$ cat src/rtl/om_score_writer_pkg.sv
`default_nettype none
// ============================================================================
//  Module   : om_score_writer_pkg
//  Purpose  : Shared constants for the OM score map: address/score widths,
//             default map geometry (shared with the max-value search) and
//             the writer FSM state encoding.
//  Revision : 1.0  initial release
// ============================================================================
package om_score_writer_pkg;

    localparam int OM_ADDR_W = 13;
    localparam int SCORE_W   = 32;

    // Default score-map geometry; the max-value search uses the same values.
    localparam int DEF_MAP_W = 80;
    localparam int DEF_MAP_H = 60;

    // Writer FSM encoding
    localparam logic [1:0] ST_IDLE    = 2'd0;
    localparam logic [1:0] ST_WRITE   = 2'd1;
    localparam logic [1:0] ST_DONE    = 2'd2;
    localparam logic [1:0] ST_WAIT_MV = 2'd3;

    // Negative scores carry no useful peak information; optionally floor them at 0.
    function automatic logic [SCORE_W-1:0] clamp_score(
        input logic [SCORE_W-1:0] score,
        input logic               clamp_en
    );
        return (clamp_en && score[SCORE_W-1]) ? '0 : score;
    endfunction

endpackage
`default_nettype wire

$ cat src/rtl/om_raster_counter.sv
`default_nettype none
// ============================================================================
//  Module   : om_raster_counter
//  Purpose  : Raster-order col/row/linear-address counters for the OM map.
//             Address is advanced incrementally so no multiplier is needed.
//             Counters stop at the last map position (no wrap in a frame).
//  Revision : 1.0  initial release
// ============================================================================
module om_raster_counter
    import om_score_writer_pkg::*;
#(
    parameter int MAP_W  = DEF_MAP_W,
    parameter int MAP_H  = DEF_MAP_H,
    parameter int ADDR_W = OM_ADDR_W
)(
    input  logic              iClk,
    input  logic              iReset_n,
    input  logic              clr,
    input  logic              en,
    output logic [ADDR_W-1:0] addr,
    output logic              last
);

    localparam int COL_W = (MAP_W > 1) ? $clog2(MAP_W) : 1;
    localparam int ROW_W = (MAP_H > 1) ? $clog2(MAP_H) : 1;
    localparam logic [COL_W-1:0] LAST_COL = COL_W'(MAP_W - 1);
    localparam logic [ROW_W-1:0] LAST_ROW = ROW_W'(MAP_H - 1);

    logic [COL_W-1:0] col;
    logic [ROW_W-1:0] row;

    assign last = (col == LAST_COL) && (row == LAST_ROW);

    // Advance col/row/address on each enabled step; clear has priority.
    always_ff @(posedge iClk) begin
        if (!iReset_n || clr) begin
            col  <= '0;
            row  <= '0;
            addr <= '0;
        end else if (en && !last) begin
            addr <= addr + 1'b1;
            if (col == LAST_COL) begin
                col <= '0;
                row <= row + 1'b1;
            end else begin
                col <= col + 1'b1;
            end
        end
    end

endmodule
`default_nettype wire

$ cat src/rtl/om_score_writer.sv
`default_nettype none
// ============================================================================
//  Module   : om_score_writer
//  Purpose  : Writes a raster stream of classifier scores into OM, kicks the
//             max-value search when the map is complete, and holds off new
//             frames until that search releases OM.
//  Revision : 1.0  initial release
// ============================================================================
module om_score_writer
    import om_score_writer_pkg::*;
#(
    parameter int MAP_W     = DEF_MAP_W,
    parameter int MAP_H     = DEF_MAP_H,
    parameter int CLAMP_NEG = 1
)(
    input  logic                 iClk,
    input  logic                 iReset_n,
    input  logic                 iStart,
    input  logic                 iAbort,
    input  logic                 iValid,
    input  logic [SCORE_W-1:0]   iScore,
    output logic                 oReady,
    output logic                 oWr_OM,
    output logic [OM_ADDR_W-1:0] oAddr_OM,
    output logic [SCORE_W-1:0]   oData_OM,
    output logic                 oRun_MV,
    input  logic                 iMV_end,
    output logic                 oBusy,
    output logic [OM_ADDR_W-1:0] oCount
);

    localparam int               TOTAL   = MAP_W * MAP_H;
    localparam int               CNT_W   = $clog2(TOTAL + 1);
    localparam logic [CNT_W-1:0] CNT_MAX = CNT_W'(TOTAL);

    logic [1:0]           state;
    logic [1:0]           next_state;
    logic [OM_ADDR_W-1:0] cur_addr;
    logic                 at_last;
    logic                 accept;
    logic                 clr;
    logic                 mv_end_seen;
    logic [CNT_W-1:0]     count;

    assign oReady = (state == ST_WRITE);
    assign oBusy  = (state != ST_IDLE);
    assign accept = oReady && iValid;
    assign clr    = iAbort || ((state == ST_IDLE) && iStart);
    assign oCount = OM_ADDR_W'(count);

    om_raster_counter #(
        .MAP_W  (MAP_W),
        .MAP_H  (MAP_H),
        .ADDR_W (OM_ADDR_W)
    ) u_raster (
        .iClk     (iClk),
        .iReset_n (iReset_n),
        .clr      (clr),
        .en       (accept),
        .addr     (cur_addr),
        .last     (at_last)
    );

    // Next-state selection; abort overrides every transition.
    always_comb begin
        next_state = state;
        if (iAbort) begin
            next_state = ST_IDLE;
        end else begin
            case (state)
                ST_IDLE:    if (iStart)                 next_state = ST_WRITE;
                ST_WRITE:   if (accept && at_last)      next_state = ST_DONE;
                ST_DONE:                                next_state = ST_WAIT_MV;
                ST_WAIT_MV: if (iMV_end || mv_end_seen) next_state = ST_IDLE;
                default:                                next_state = ST_IDLE;
            endcase
        end
    end

    // State register.
    always_ff @(posedge iClk) begin
        if (!iReset_n) state <= ST_IDLE;
        else           state <= next_state;
    end

    // Remember an end pulse that lands in the DONE cycle so WAIT_MV exits at once.
    always_ff @(posedge iClk) begin
        if (!iReset_n || iAbort)                  mv_end_seen <= 1'b0;
        else if ((state == ST_DONE) && iMV_end)   mv_end_seen <= 1'b1;
        else if (state != ST_DONE)                mv_end_seen <= 1'b0;
    end

    // Registered OM write port; address/data hold between strobes.
    always_ff @(posedge iClk) begin
        if (!iReset_n) begin
            oWr_OM   <= 1'b0;
            oAddr_OM <= '0;
            oData_OM <= '0;
        end else begin
            oWr_OM <= accept;
            if (accept) begin
                oAddr_OM <= cur_addr;
                oData_OM <= clamp_score(iScore, CLAMP_NEG != 0);
            end
        end
    end

    // Search start follows DONE by one cycle, i.e. after the final OM write lands.
    always_ff @(posedge iClk) begin
        if (!iReset_n) oRun_MV <= 1'b0;
        else           oRun_MV <= (state == ST_DONE) && !iAbort;
    end

    // Accepted-score count for the current frame, saturating at the map size.
    always_ff @(posedge iClk) begin
        if (!iReset_n || clr)                  count <= '0;
        else if (accept && (count != CNT_MAX)) count <= count + 1'b1;
    end

endmodule
`default_nettype wire

$ cat config.mk
export PLATFORM = asap7
export DESIGN_NAME = om_score_writer
export DESIGN_NICKNAME = d
export VERILOG_FILES = /design/src/rtl/om_score_writer_pkg.sv /design/src/rtl/om_raster_counter.sv /design/src/rtl/om_score_writer.sv
export SDC_FILE = /design/constraint.sdc
export NUM_CORES = 1
export LEC_CHECK = 0
export ABC_CLOCK_PERIOD_IN_PS = 220
export BUFFER_PORTS_ARGS = -buffer_cell BUFx4_ASAP7_75t_R
export CAP_MARGIN = 20
export CORE_MARGIN = 1
export CORE_UTILIZATION = 50
export CORNER = BC
export CTS_BUF_LIST = BUFx8_ASAP7_75t_R
export CTS_CLUSTER_DIAMETER = 25
export DETAILED_ROUTE_END_ITERATION = 8
export GPL_TIMING_DRIVEN = 0
export PLACE_DENSITY = 0.88
export SETUP_SLACK_MARGIN = 10.0
export SYNTH_ARGS = -nofsm -noshare
export SYNTH_HDL_FRONTEND = slang
export SYNTH_SLANG_ARGS = --single-unit
$ cat constraint.sdc
# times in ps, capacitances in fF
create_clock -name iClk -period 220 [get_ports iClk]
set_clock_uncertainty 5 [all_clocks]
set_input_delay 0 -clock iClk [delete_from_list [all_inputs] [get_ports iClk]]
set_output_delay 0 -clock iClk [all_outputs]
set_load 2 [all_outputs]
* Word level (Yosys, flattened, before mapping) *
Cells that the tools add are included.

storage, ports and cells
  register bits = 89
  output and inout bits = 62
  word-level logic and storage cells = 54

cells by class
  reduce and logical (&&, ||, !) cells = 21
  multiplexer cells = 8
  bitwise logic cells = 1
  add/subtract/negate cells = 4
  equality and inequality tests = 10

operator list
  kind                                                    count
  2-to-1 mux 31 bit                                       1
  adder 13 x 1 -> 13 bit (second input constant)          2
  inequality test 13 bit (second input constant)          1
  logical AND 1 bit                                       8
  one-hot mux 2 bit (4 select lines)                      1
  adder 7 x 1 -> 7 bit (second input constant)            1
  == test 7 bit (second input constant)                   1
  2-to-1 mux 7 bit                                        1
  adder 6 x 1 -> 6 bit (second input constant)            1
  == test 6 bit (second input constant)                   1
  2-to-1 mux 2 bit                                        3
  inequality test 2 bit (second input constant)           3
  == test 2 bit (second input constant)                   2
  logical OR 1 bit                                        4
  nonzero test 2 bit                                      2
  logical NOT 1 bit                                       3
  AND reduction 3 bit                                     1
  == test 2 x 1 -> 1 bit (second input constant)          1
  logical NOT 2 bit                                       1
  2-to-1 mux 1 bit                                        2
  inequality test 2 x 1 -> 1 bit (second input constant)  1
  AND reduction 2 bit                                     1
  OR reduction 2 bit                                      1
  NOT 1 bit                                               1

* Depth between registers and ports, before layout *
Gate-level depths: netlist (run 1).

  depth after elaboration = 5
  mapped depth = 6

* Cells and area by module *
Synthesis (run 1) repeated with hierarchy kept, for this count alone.

second synthesis, totals
  cell total of the unflattened synthesis = 418
  area total of the unflattened synthesis = 54.588 um^2

modules (own cells, without submodules)
  module             cells each  area an instance (um^2)  times used
  om_score_writer    274         35.677                   1
  om_raster_counter  144         18.910                   1

* Worst setup path after synthesis (run 1) *
No wires, ideal clock.

  path type = register to register
  from = register u_raster.col[0]
  to = register u_raster.row[3]
  cell stages (with the launch flop) = 7
  slack = -5.7 ps
  data required time = 200.1 ps
  library setup time = 14.9 ps
  arrival time = 205.8 ps
  path buffers = 1
  cells stage by stage = DFFHQNx1 -> OR4x1 -> OR3x1 -> BUFx6f -> OR4x1 -> XOR2x2 -> AND2x4

between the ends
  longest elaborated chain between the ends = 5

RTL lines
  item                             RTL line                                          text
  start, declared                  om_raster_counter.sv:29                           logic [COL_W-1:0] col;
  start signal, assigned           om_raster_counter.sv:46                           col <= col + 1'b1;
  == test 7 bit *                  om_raster_counter.sv:32, om_raster_counter.sv:42
  logical AND 1 bit                om_raster_counter.sv:32                           assign last = (col == LAST_COL) && (row == LAST_ROW);
  logical NOT 1 bit                om_raster_counter.sv:40                           end else if (en && !last) begin
  logical AND 1 bit                om_raster_counter.sv:40
  AND reduction 2 bit (no line) *  -
  end signal, assigned             om_raster_counter.sv:44                           row <= row + 1'b1;
  end, declared                    om_raster_counter.sv:30                           logic [ROW_W-1:0] row;

Mark *: on every way between the ends. The rest lies on a longest branch, timed or not.
A chain may end at the register's enable or synchronous reset.

* Final worst setup path (run 1) *
Same ends and word-level chain as after synthesis.

==> results.cfg, run 1 <==
[run_status]
status = finished clean

[placed_design]
place.gp.congestion = 0.519
pre_cts_ws_ps = -15.4
io_buffers = 98
hpwl_um = 820

[sta]
holdWs_ps = 1.66
tns_ps = 0
max_clock_freq_ghz = 4.76
finalHoldViolCount = 0
finalCriticalPeriod_ps = 210
maxSlewHeadroom_pct = 83.2
drv_slew = 0
min_period_over_period_pct = 95.5
rsz0062_at_grt = yes
finalSetupViolations = 0
tightestPinTransition_ps = 53.6
layout_setup_ws_ps = 9.95

[die]
core.rowCount = 37
die_w_um = 12.3
fp.dieH_um = 12.3
core_um2 = 102
die_area_um2 = 151
ios = 100
initial_core_util_pct = 51.8

[flow_run]
maxCapViolCount = 0

[setup_path]
worst_setup_path_start_kind = flip-flop
end_kind = flip-flop
crit_type = reg2reg
worst_ep_required_time_ps = 250
cp_max_fo = 6
worstPathArrival_ps = 240

[route]
drt_iter0_drc = 93
routed_wl_mm = 1.37
viasPerCell = 6.57
ant_nets = 0
wl_per_cell_um = 1.94
drtPass1Iterations = 4
vias = 4636
drc = 0

[pwr]
powerDensity_nw_per_um2 = 15600
power_leakage_uw = 0.0524
peakVddDrop_mv = 7.95

[synth]
yosys-top-cells-area = DFFHQNx1 48%, AO32x1 6.8%, INVx1 6.2%, OA211x2 4.8%, NAND2x1 3.8%
yosys_warnings = 1
yosysSeqAreaShare_pct = 48.3
synth_comb_area_leader = compound AO/OA/AOI/OAI gates
synthAdderAreaFrac_pct = 0
synth-simple-area-share_pct = 18.9
synth_compound_area_share_pct = 19.7
netlist_instances = 397
synth.top_cells.by_count = 88 x DFFHQNx1, 75 x INVx1, 31 x AO32x1, 23 x NAND2x1, 22 x OA211x2
syn-num-nets = 435
syn_area_um2 = 53.1
synth_seq_cells = 88
synth-main-ff-cell = DFFHQNx1
synth_most_common_cell = DFFHQNx1
yosys.area.top_type = DFFHQNx1
synth_top_area_share_pct = 48.3
async_flop_share_pct = 0
yosysUniqueCellTypes = 28
synth_xor_area_share_pct = 3.32
avgSynthCellArea_um2 = 0.134

[global_route]
grt_pass1_vias = 4473
gr-usage-all-layers_pct = 11.1
overflow = 0
grt_max_degree = 15
grt_pass1_wl_mm = 2.15

[layout]
diodes = 0
area_delta_synth_final_pct = 44.7
drive_above_1_share_pct = 52.2
final_nets = 665

[clock_tree]
cts_tree = built
root_buffer = BUFx8
cts.reportedPaths.clkPinSlew_ps = 14
cts_buffer_depth = 2
cts.sinks = 88
numCtsBuffers = 9
worstSkewPairLatency_ps = 42
h-tree-depth = 3

[worst_hold_path]
hp-class = in2reg
==> critical path, stage by stage, from the launching register on <==
cell and delay, ps:
DFFHQNx2 43, OR4x1 35, OR3x1 28, BUFx6f 16, OR4x1 34, XOR2x2 28, AND2x4 13
==> per-layer routing <==
metal | track usage (%) | wire [µm]
M7 | 0 | 0
M2 | 22.4 | 470
M4 | 3.06 | 152
M6 | 0 | 0
M5 | 3.93 | 50
M3 | 24.4 | 698
==> layout make-up <==
cell class                 instances  area, µm²
clock buffer                      10       1.75
fill                             456       25.6
tap                               74       2.16
sequential                        88       25.7
multi-input combinational        209       22.3
tie                                1     0.0437
clock inverter                     6      0.423
buffer                            24       2.04
inverter                          75       3.31
timing repair buffer             219       19.1
==> final timing paths <==
check | start | to | slack (ps) | cells after the start
worst max-delay path | u_raster.col[0] | u_raster.row[3] | 10 | 6
worst min-delay path | iAbort | state[0] | 2 | 4
worst max register to register | u_raster.col[0] | u_raster.row[3] | 10 | 6
worst min register to register | u_raster.row[2] | u_raster.row[2] | 37 | 1
==> sequential cells by signal (all words and copies together) (netlist names), 2 cells and up <==
| register | cells |
|---|---|
| oCount | 13 |
| u_raster.row | 6 |
| u_raster.addr | 13 |
| oAddr_OM | 13 |
| oData_OM | 31 |
| state | 2 |
| u_raster.col | 7 |
==> cell families (layout without fill, tap and decap cells) <==
kind of cell,count (synthesis),in the layout
buffers and inverters,99,334
AND/OR/NAND/NOR,107,107
other,1,1
flip-flops,88,88
XOR/XNOR,11,11
AO/OA/AOI/OAI,91,91
==> report_power, final <==
group          switching (µW)  internal [µW]  leakage (µW)
Sequential               4.59            615        0.0147
Combinational            54.9           83.0        0.0359
Clock                     225            218       0.00180
Total                     285            916        0.0524
==> what timing repair did <==
| item | CTS | global route |
|---|---|---|
| setup buffers | 8 | 12 |
| pin swaps | 4 | 6 |
| setup endpoints to repair | 53 | 50 |
| gates cloned | 0 | 0 |
| gates resized for setup | 6 | 10 |
| hold endpoints to repair | 39 | 0 |
| hold buffers | 101 | 0 |
==> through the flow <==
step           area (µm²)  util [%]  total power (µW)  instances
2_1_floorplan        53.1         -               687        397
3_5_place_dp         65.3      63.7               732        569
4_1_cts              75.6      73.8              1190        694
6_report             76.9      75.0              1200        706
5_1_grt              76.9      75.0              1220        706
3_3_place_gp         65.3      63.7               731        569
==> placed cells by master, fill, tap and decap left out, types with 8 or more instances in the layout <==
master    count
BUFx2       119
BUFx4        98
DFFHQNx1     84
INVx1        74
AO32x1       31
NAND2x1      23
BUFx3        22
OA211x2      22
OR3x1        16
OAI21x1      16
AND3x1       14
AND2x2       13
OR4x1        12
BUFx8        10
OR2x2         8
XNOR2x2       8
(Power assumes the default switching activity.)
==> inputs of run 2 (changes only) <==
--- a/config.mk
+++ b/config.mk
@@ -5,17 +5,18 @@
 export SDC_FILE = /design/constraint.sdc
 export NUM_CORES = 1
 export LEC_CHECK = 0
-export ABC_CLOCK_PERIOD_IN_PS = 220
+export ABC_AREA = 1
+export ABC_CLOCK_PERIOD_IN_PS = 185
 export BUFFER_PORTS_ARGS = -buffer_cell BUFx4_ASAP7_75t_R
 export CAP_MARGIN = 20
 export CORE_MARGIN = 1
-export CORE_UTILIZATION = 50
+export CORE_UTILIZATION = 51
 export CORNER = BC
 export CTS_BUF_LIST = BUFx8_ASAP7_75t_R
 export CTS_CLUSTER_DIAMETER = 25
 export DETAILED_ROUTE_END_ITERATION = 8
 export GPL_TIMING_DRIVEN = 0
-export PLACE_DENSITY = 0.88
+export PLACE_DENSITY = 0.89
 export SETUP_SLACK_MARGIN = 10.0
 export SYNTH_ARGS = -nofsm -noshare
 export SYNTH_HDL_FRONTEND = slang
==> constraint.sdc (replaced) <==
# times in ps, capacitances in fF
create_clock -name iClk -period 185 [get_ports iClk]
set_clock_uncertainty 5 [all_clocks]
set_input_delay 0 -clock iClk [delete_from_list [all_inputs] [get_ports iClk]]
set_output_delay 0 -clock iClk [all_outputs]
set_load 2 [all_outputs]
==> results.cfg, run 2 <==
[pwr]
swShare_pct = 26.2
power_leakage_uw = 0.0580
p_int_uw = 1070
powerDensity_nw_per_um2 = 16800
power.switching_uw = 378
p_clk_share_pct = 37.3
peakVddDrop_mv = 11.0
power_frac_seq_pct = 50.3
p_comb_share_pct = 12.4

[die]
core.rowCount = 39
ios = 100
core_um2 = 111
initial_core_util_pct = 51.8
die_area_um2 = 160
die_w_um = 12.6
fp.dieH_um = 12.6

[layout]
diodes = 0
layout_common_cells = 111 x BUFx2, 98 x BUFx4, 90 x INVx1, 82 x DFFHQNx1, 42 x BUFx3
top_register = oData_OM
final_nets = 749
fin_cells = 794
area_delta_synth_final_pct = 49.3
drive_above_1_share_pct = 48.9
final_common_cell = BUFx2
largest_reg_flops = 31

[route]
routed_wl_mm = 1.75
vias = 5251
ant_nets = 0
wl_m4_um = 150
wl_per_cell_um = 2.21
wirelength_m2_um = 523
drt_iter0_drc = 90
wl_m3_um = 974
drc = 0
viasPerCell = 6.61
drtPass1Iterations = 3

[synth]
yosysUniqueCellTypes = 29
synth_seq_cells = 88
synth.top_cells.by_count = 94 x INVx1, 88 x DFFHQNx1, 46 x NAND2x1, 40 x NOR2x1, 31 x AO32x1
synth-main-ff-cell = DFFHQNx1
yosysSeqAreaShare_pct = 44.5
synth_most_common_cell = INVx1
async_flop_share_pct = 0
netlist_instances = 454
syn_area_um2 = 57.7
yosys-top-cells-area = DFFHQNx1 44%, INVx1 7.1%, NAND2x1 7.0%, AO32x1 6.3%, NOR2x1 6.1%
synth_top_area_share_pct = 44.5
yosys.area.top_type = DFFHQNx1
syn-num-nets = 492
avgSynthCellArea_um2 = 0.127
yosys_warnings = 1

[setup_path]
crit_type = reg2reg
crit_buf_inv = 3
cp_cell_sequence = INVx2 > NOR2x2 > AND2x4 > INVx4 > AOI21x1 > BUFx3 > NAND2x2 > OAI21x1 > AOI21x1
slowest_stage = DFFHQNx2
slowest_delay_ps = 49
worst_setup_path_start_kind = flip-flop
worstPathArrival_ps = 226
end_kind = flip-flop
worst_ep_required_time_ps = 213
cp_max_fo = 6
crit_family = flip-flops
path_common_cell = AOI21x1

[sta]
maxSlewHeadroom_pct = 81.1
min_period_over_period_pct = 107
holdWs_ps = 4.40
tightestPinTransition_ps = 60.5
rsz0062_at_grt = yes
finalSetupViolations = 25
finalCriticalPeriod_ps = 198
tns_ps = -177
layout_setup_ws_ps = -13.1
drv_slew = 0
finalHoldViolCount = 0
max_clock_freq_ghz = 5.05

[worst_hold_path]
hp-class = in2reg

[clock_tree]
worstSkewPairLatency_ps = 43
cts_buffer_depth = 2
cts.sinks = 88
h-tree-depth = 3
cts.reportedPaths.clkPinSlew_ps = 15
cts_tree = built
root_buffer = BUFx8
numCtsBuffers = 9

[global_route]
overflow = 0
gr-usage-all-layers_pct = 12.7
grt_pass1_wl_mm = 2.56
grt_max_degree = 16
grt_pass1_vias = 5088

[placed_design]
io_buffers = 98
place.gp.congestion = 0.530
hpwl_um = 855
dp_cells = 630

[flow_run]
maxCapViolCount = 0

[run_status]
status = finished with violations
violations = negative setup slack
-- run 2: cell types whose count changed after synthesis, moves of 9 or more --
cell / change
NOR2x1: +35
NAND2x1: +23
AOI21x1: +22
OA211x2: -22
INVx1: +19
OR3x1: -16
AO22x1: +13
OR4x1: -9
-- run 2: layer usage --
layer	up-vias	global-route usage, %	part of all wire (%)
M6	0	0	0
M4	98	3.40	8.6
M7	-	0	0
M5	0	4.82	5.9
M1	1971	-	-
M2	2776	22.2	30
M3	406	30.4	56
-- run 2: logic make-up (layout without fill, tap and decap cells) --
| group | Yosys count | count (layout) | share of synthesized area, % |
|---|---|---|---|
| buffers and inverters | 116 | 377 | 10.0 |
| DFF | 88 | 88 | 44.5 |
| other | 1 | 1 | 0.0758 |
| xor gates and xnor gates | 6 | 6 | 1.67 |
| and+or+nand+nor | 138 | 139 | 22.8 |
| AOI/OAI and AO/OA | 105 | 105 | 20.9 |
-- run 2: per-stage QoR --
| step | worst slack, ps | util [%] | area [µm²] | power [µW] |
|---|---|---|---|---|
| 2_1_floorplan | -20.4 | - | 58.4 | 814 |
| 3_5_place_dp | -34.0 | 63.4 | 70.7 | 860 |
| 4_1_cts | -4.87 | 75.7 | 84.4 | 1410 |
| 6_report | -13.1 | 77.3 | 86.1 | 1450 |
| 3_3_place_gp | -31.1 | 63.4 | 70.7 | 858 |
| 5_1_grt | -17.0 | 77.3 | 86.1 | 1470 |
-- run 2: layout make-up --
type / instances / area (µm²)
multi-input combinational: 250 / 27.7
sequential: 88 / 25.7
fill: 392 / 25.4
timing repair buffer: 245 / 21.5
inverter: 98 / 4.52
tap: 78 / 2.27
buffer: 18 / 1.88
clock buffer: 9 / 1.57
clock inverter: 7 / 0.773
tie: 1 / 0.0437
-- run 2: repair_timing --
action	in CTS	in global routing
setup buffers	30	9
hold endpoints to repair	36	0
pin swaps	25	16
endpoints found under the setup margin	73	80
resized for setup	21	26
hold buffers	106	0
cloned	1	2
-- run 2: power groups by stage --
stage	combinational, µW	clock [µW]	sequential [µW]
6_report	179	540	728
4_1_cts	163	520	729
3_3_place_gp	105	0	753
2_1_floorplan	60.8	0	753
5_1_grt	184	555	728
3_5_place_dp	106	0	753
-- run 2: worst paths after layout --
kind	start	to	slack [ps]	depth (start not counted)
worst max-delay path	state[1]	u_raster.addr[4]	-13	9
worst min-delay path	iValid	state[1]	4	6
worst max register to register	state[1]	u_raster.addr[4]	-13	9
worst min register to register	u_raster.row[4]	u_raster.row[4]	33	1
-- run 2: worst min-delay path: stages --
cell,delay [ps]
BUFx2,11
BUFx4,18
INVx1,7
OAI21x1,7
NAND2x1,10
AOI21x1,8
==> inputs of run 3 (changes only) <==
--- a/config.mk
+++ b/config.mk
@@ -5,18 +5,18 @@
 export SDC_FILE = /design/constraint.sdc
 export NUM_CORES = 1
 export LEC_CHECK = 0
-export ABC_AREA = 1
+export ABC_AREA = 0
 export ABC_CLOCK_PERIOD_IN_PS = 185
 export BUFFER_PORTS_ARGS = -buffer_cell BUFx4_ASAP7_75t_R
 export CAP_MARGIN = 20
 export CORE_MARGIN = 1
-export CORE_UTILIZATION = 51
+export CORE_UTILIZATION = 50
 export CORNER = BC
 export CTS_BUF_LIST = BUFx8_ASAP7_75t_R
 export CTS_CLUSTER_DIAMETER = 25
 export DETAILED_ROUTE_END_ITERATION = 8
 export GPL_TIMING_DRIVEN = 0
-export PLACE_DENSITY = 0.89
+export PLACE_DENSITY = 0.83
 export SETUP_SLACK_MARGIN = 10.0
 export SYNTH_ARGS = -nofsm -noshare
 export SYNTH_HDL_FRONTEND = slang
==> results.cfg, run 3 (synthesis gave the netlist of run 1 again) <==
[global_route]
grt_max_degree = 15
overflow = 0
grt_pass1_wl_mm = 2.29
gr-usage-all-layers_pct = 12.0
grt_pass1_vias = 4596

[pwr]
peakVddDrop_mv = 10.9
powerDensity_nw_per_um2 = 18000
power_frac_seq_pct = 50.4
p_comb_share_pct = 12.4
swShare_pct = 23.2
power_leakage_uw = 0.0584
p_clk_share_pct = 37.2
power.switching_uw = 339
p_int_uw = 1120

[sta]
min_period_over_period_pct = 114
finalHoldViolCount = 0
max_clock_freq_ghz = 4.76
maxSlewHeadroom_pct = 83.0
tns_ps = -481
rsz0062_at_grt = yes
tightestPinTransition_ps = 54.3
finalCriticalPeriod_ps = 210
drv_slew = 0
finalSetupViolations = 31
layout_setup_ws_ps = -25.2

[clock_tree]
cts.reportedPaths.clkPinSlew_ps = 15
worstSkewPairLatency_ps = 42
numCtsBuffers = 9
h-tree-depth = 3
root_buffer = BUFx8
cts_buffer_depth = 2
cts_tree = built
cts.sinks = 88

[die]
die_w_um = 12.3
core.rowCount = 37
fp.dieH_um = 12.3
ios = 100
initial_core_util_pct = 51.8
die_area_um2 = 151
core_um2 = 102

[placed_design]
io_buffers = 98
dp_cells = 569
place.gp.congestion = 0.538
hpwl_um = 810

[layout]
final_nets = 693
num-fill-cells = 384
drive_above_1_share_pct = 54.8
layout_common_cells = 113 x BUFx2, 98 x BUFx4, 83 x DFFHQNx1, 73 x INVx1, 41 x BUFx3
area_delta_synth_final_pct = 52.7
largest_reg_flops = 31
top_register = oData_OM
multi_input_area_um2 = 22.6
post-route-util_pct = 79.1
fin_cells = 734
seqCellArea_um2 = 25.7
final_common_cell = BUFx2
diodes = 0

[route]
drtPass1Iterations = 4
ant_nets = 0
drt_iter0_drc = 116
viasPerCell = 6.61
wirelength_m2_um = 481
routed_wl_mm = 1.47
drc = 0
vias = 4850
wl_per_cell_um = 2.01
wl_m4_um = 166
wl_m3_um = 773

[setup_path]
slowest_delay_ps = 38
regToRegSetupSlack_ps = -25
slowest_stage = DFFHQNx1
crit_buf_inv = 1
crit_family = simple AND/OR/NAND/NOR gates
cp_cell_sequence = OR4x1 > OR3x1 > BUFx6f > OR5x1 > XOR2x2 > AND2x4
end_kind = flip-flop
cp_max_fo = 5
worst_ep_required_time_ps = 214
crit_type = reg2reg
worst_setup_path_start_kind = flip-flop
worstPathArrival_ps = 239

[worst_hold_path]
hp-class = in2reg

[run_status]
status = finished with violations
violations = negative setup slack

[flow_run]
maxCapViolCount = 0
run 3: cell types whose count changed in the layout (fill, tap and decap cells not counted), sizes merged, moves of 8 or more:
cell / before / now
AO22: 13 / 0
AOI21: 27 / 5
BUF: 272 / 282
INV: 104 / 80
NAND2: 47 / 23
NAND3: 8 / 0
NOR2: 44 / 5
OA211: 0 / 22
OR3: 1 / 17
OR4: 3 / 12
XNOR2: 0 / 8
run 3: metrics by stage:
stage	hold WS [ps]	total power, µW	setup slack (ps)	cell area (µm²)
floorplan	-2.38	821	-38.5	54.0
global placement	15.1	874	-46.3	66.2
detailed placement	15.4	875	-48.8	66.2
CTS	3.40	1450	-29.1	79.6
global route	2.80	1490	-28.3	81.1
finish	3.78	1460	-25.2	81.1
run 3: layout make-up:
class | instances | area share [%]
plain buffers | 24 | 3.49
clock buffers | 11 | 2.37
clock inverters | 5 | 0.449
inverters | 75 | 4.10
multi-input cells | 209 | 27.9
flip-flops and latches | 88 | 31.7
well taps | 74 | 2.66
tie cells | 1 | 0.0539
repair buffers | 247 | 27.2
run 3: routing by layer:
layer / share of wire (%) / track usage [%]
M2: 33 / 24.0
M3: 53 / 26.5
M4: 11 / 3.38
M5: 3.5 / 4.29
M6: 0 / 0
M7: 0 / 0
run 3: worst paths after layout:
kind	start	cells past startpoint	endpoint
setup reg to reg	u_raster.col[2]	6	u_raster.row[5]
setup / recovery	u_raster.col[2]	6	u_raster.row[5]
hold / removal	iAbort	4	state[0]
hold reg to reg	u_raster.row[2]	1	u_raster.row[2]
run 3: tightest hold or removal path, delay by kind of cell:
kind                   cells  cell delay, ps
AOI/OAI and AO/OA          1              25
buffers and inverters      2              20
and+or+nand+nor            1              15
run 3: what timing repair did:
action,CTS,global route
cloned,8,0
setup buffers,30,10
gates resized for setup,20,9
pin swaps,52,29
hold endpoints to repair,39,0
endpoints found under the setup margin,75,72
hold buffers,101,0
run 3: power groups by stage:
stage	combinational, µW	clock [µW]	sequential (µW)
floorplan	61.0	0	760
global placement	113	0	761
detailed placement	114	0	761
CTS	171	542	737
global route	187	570	737
finish	182	544	737
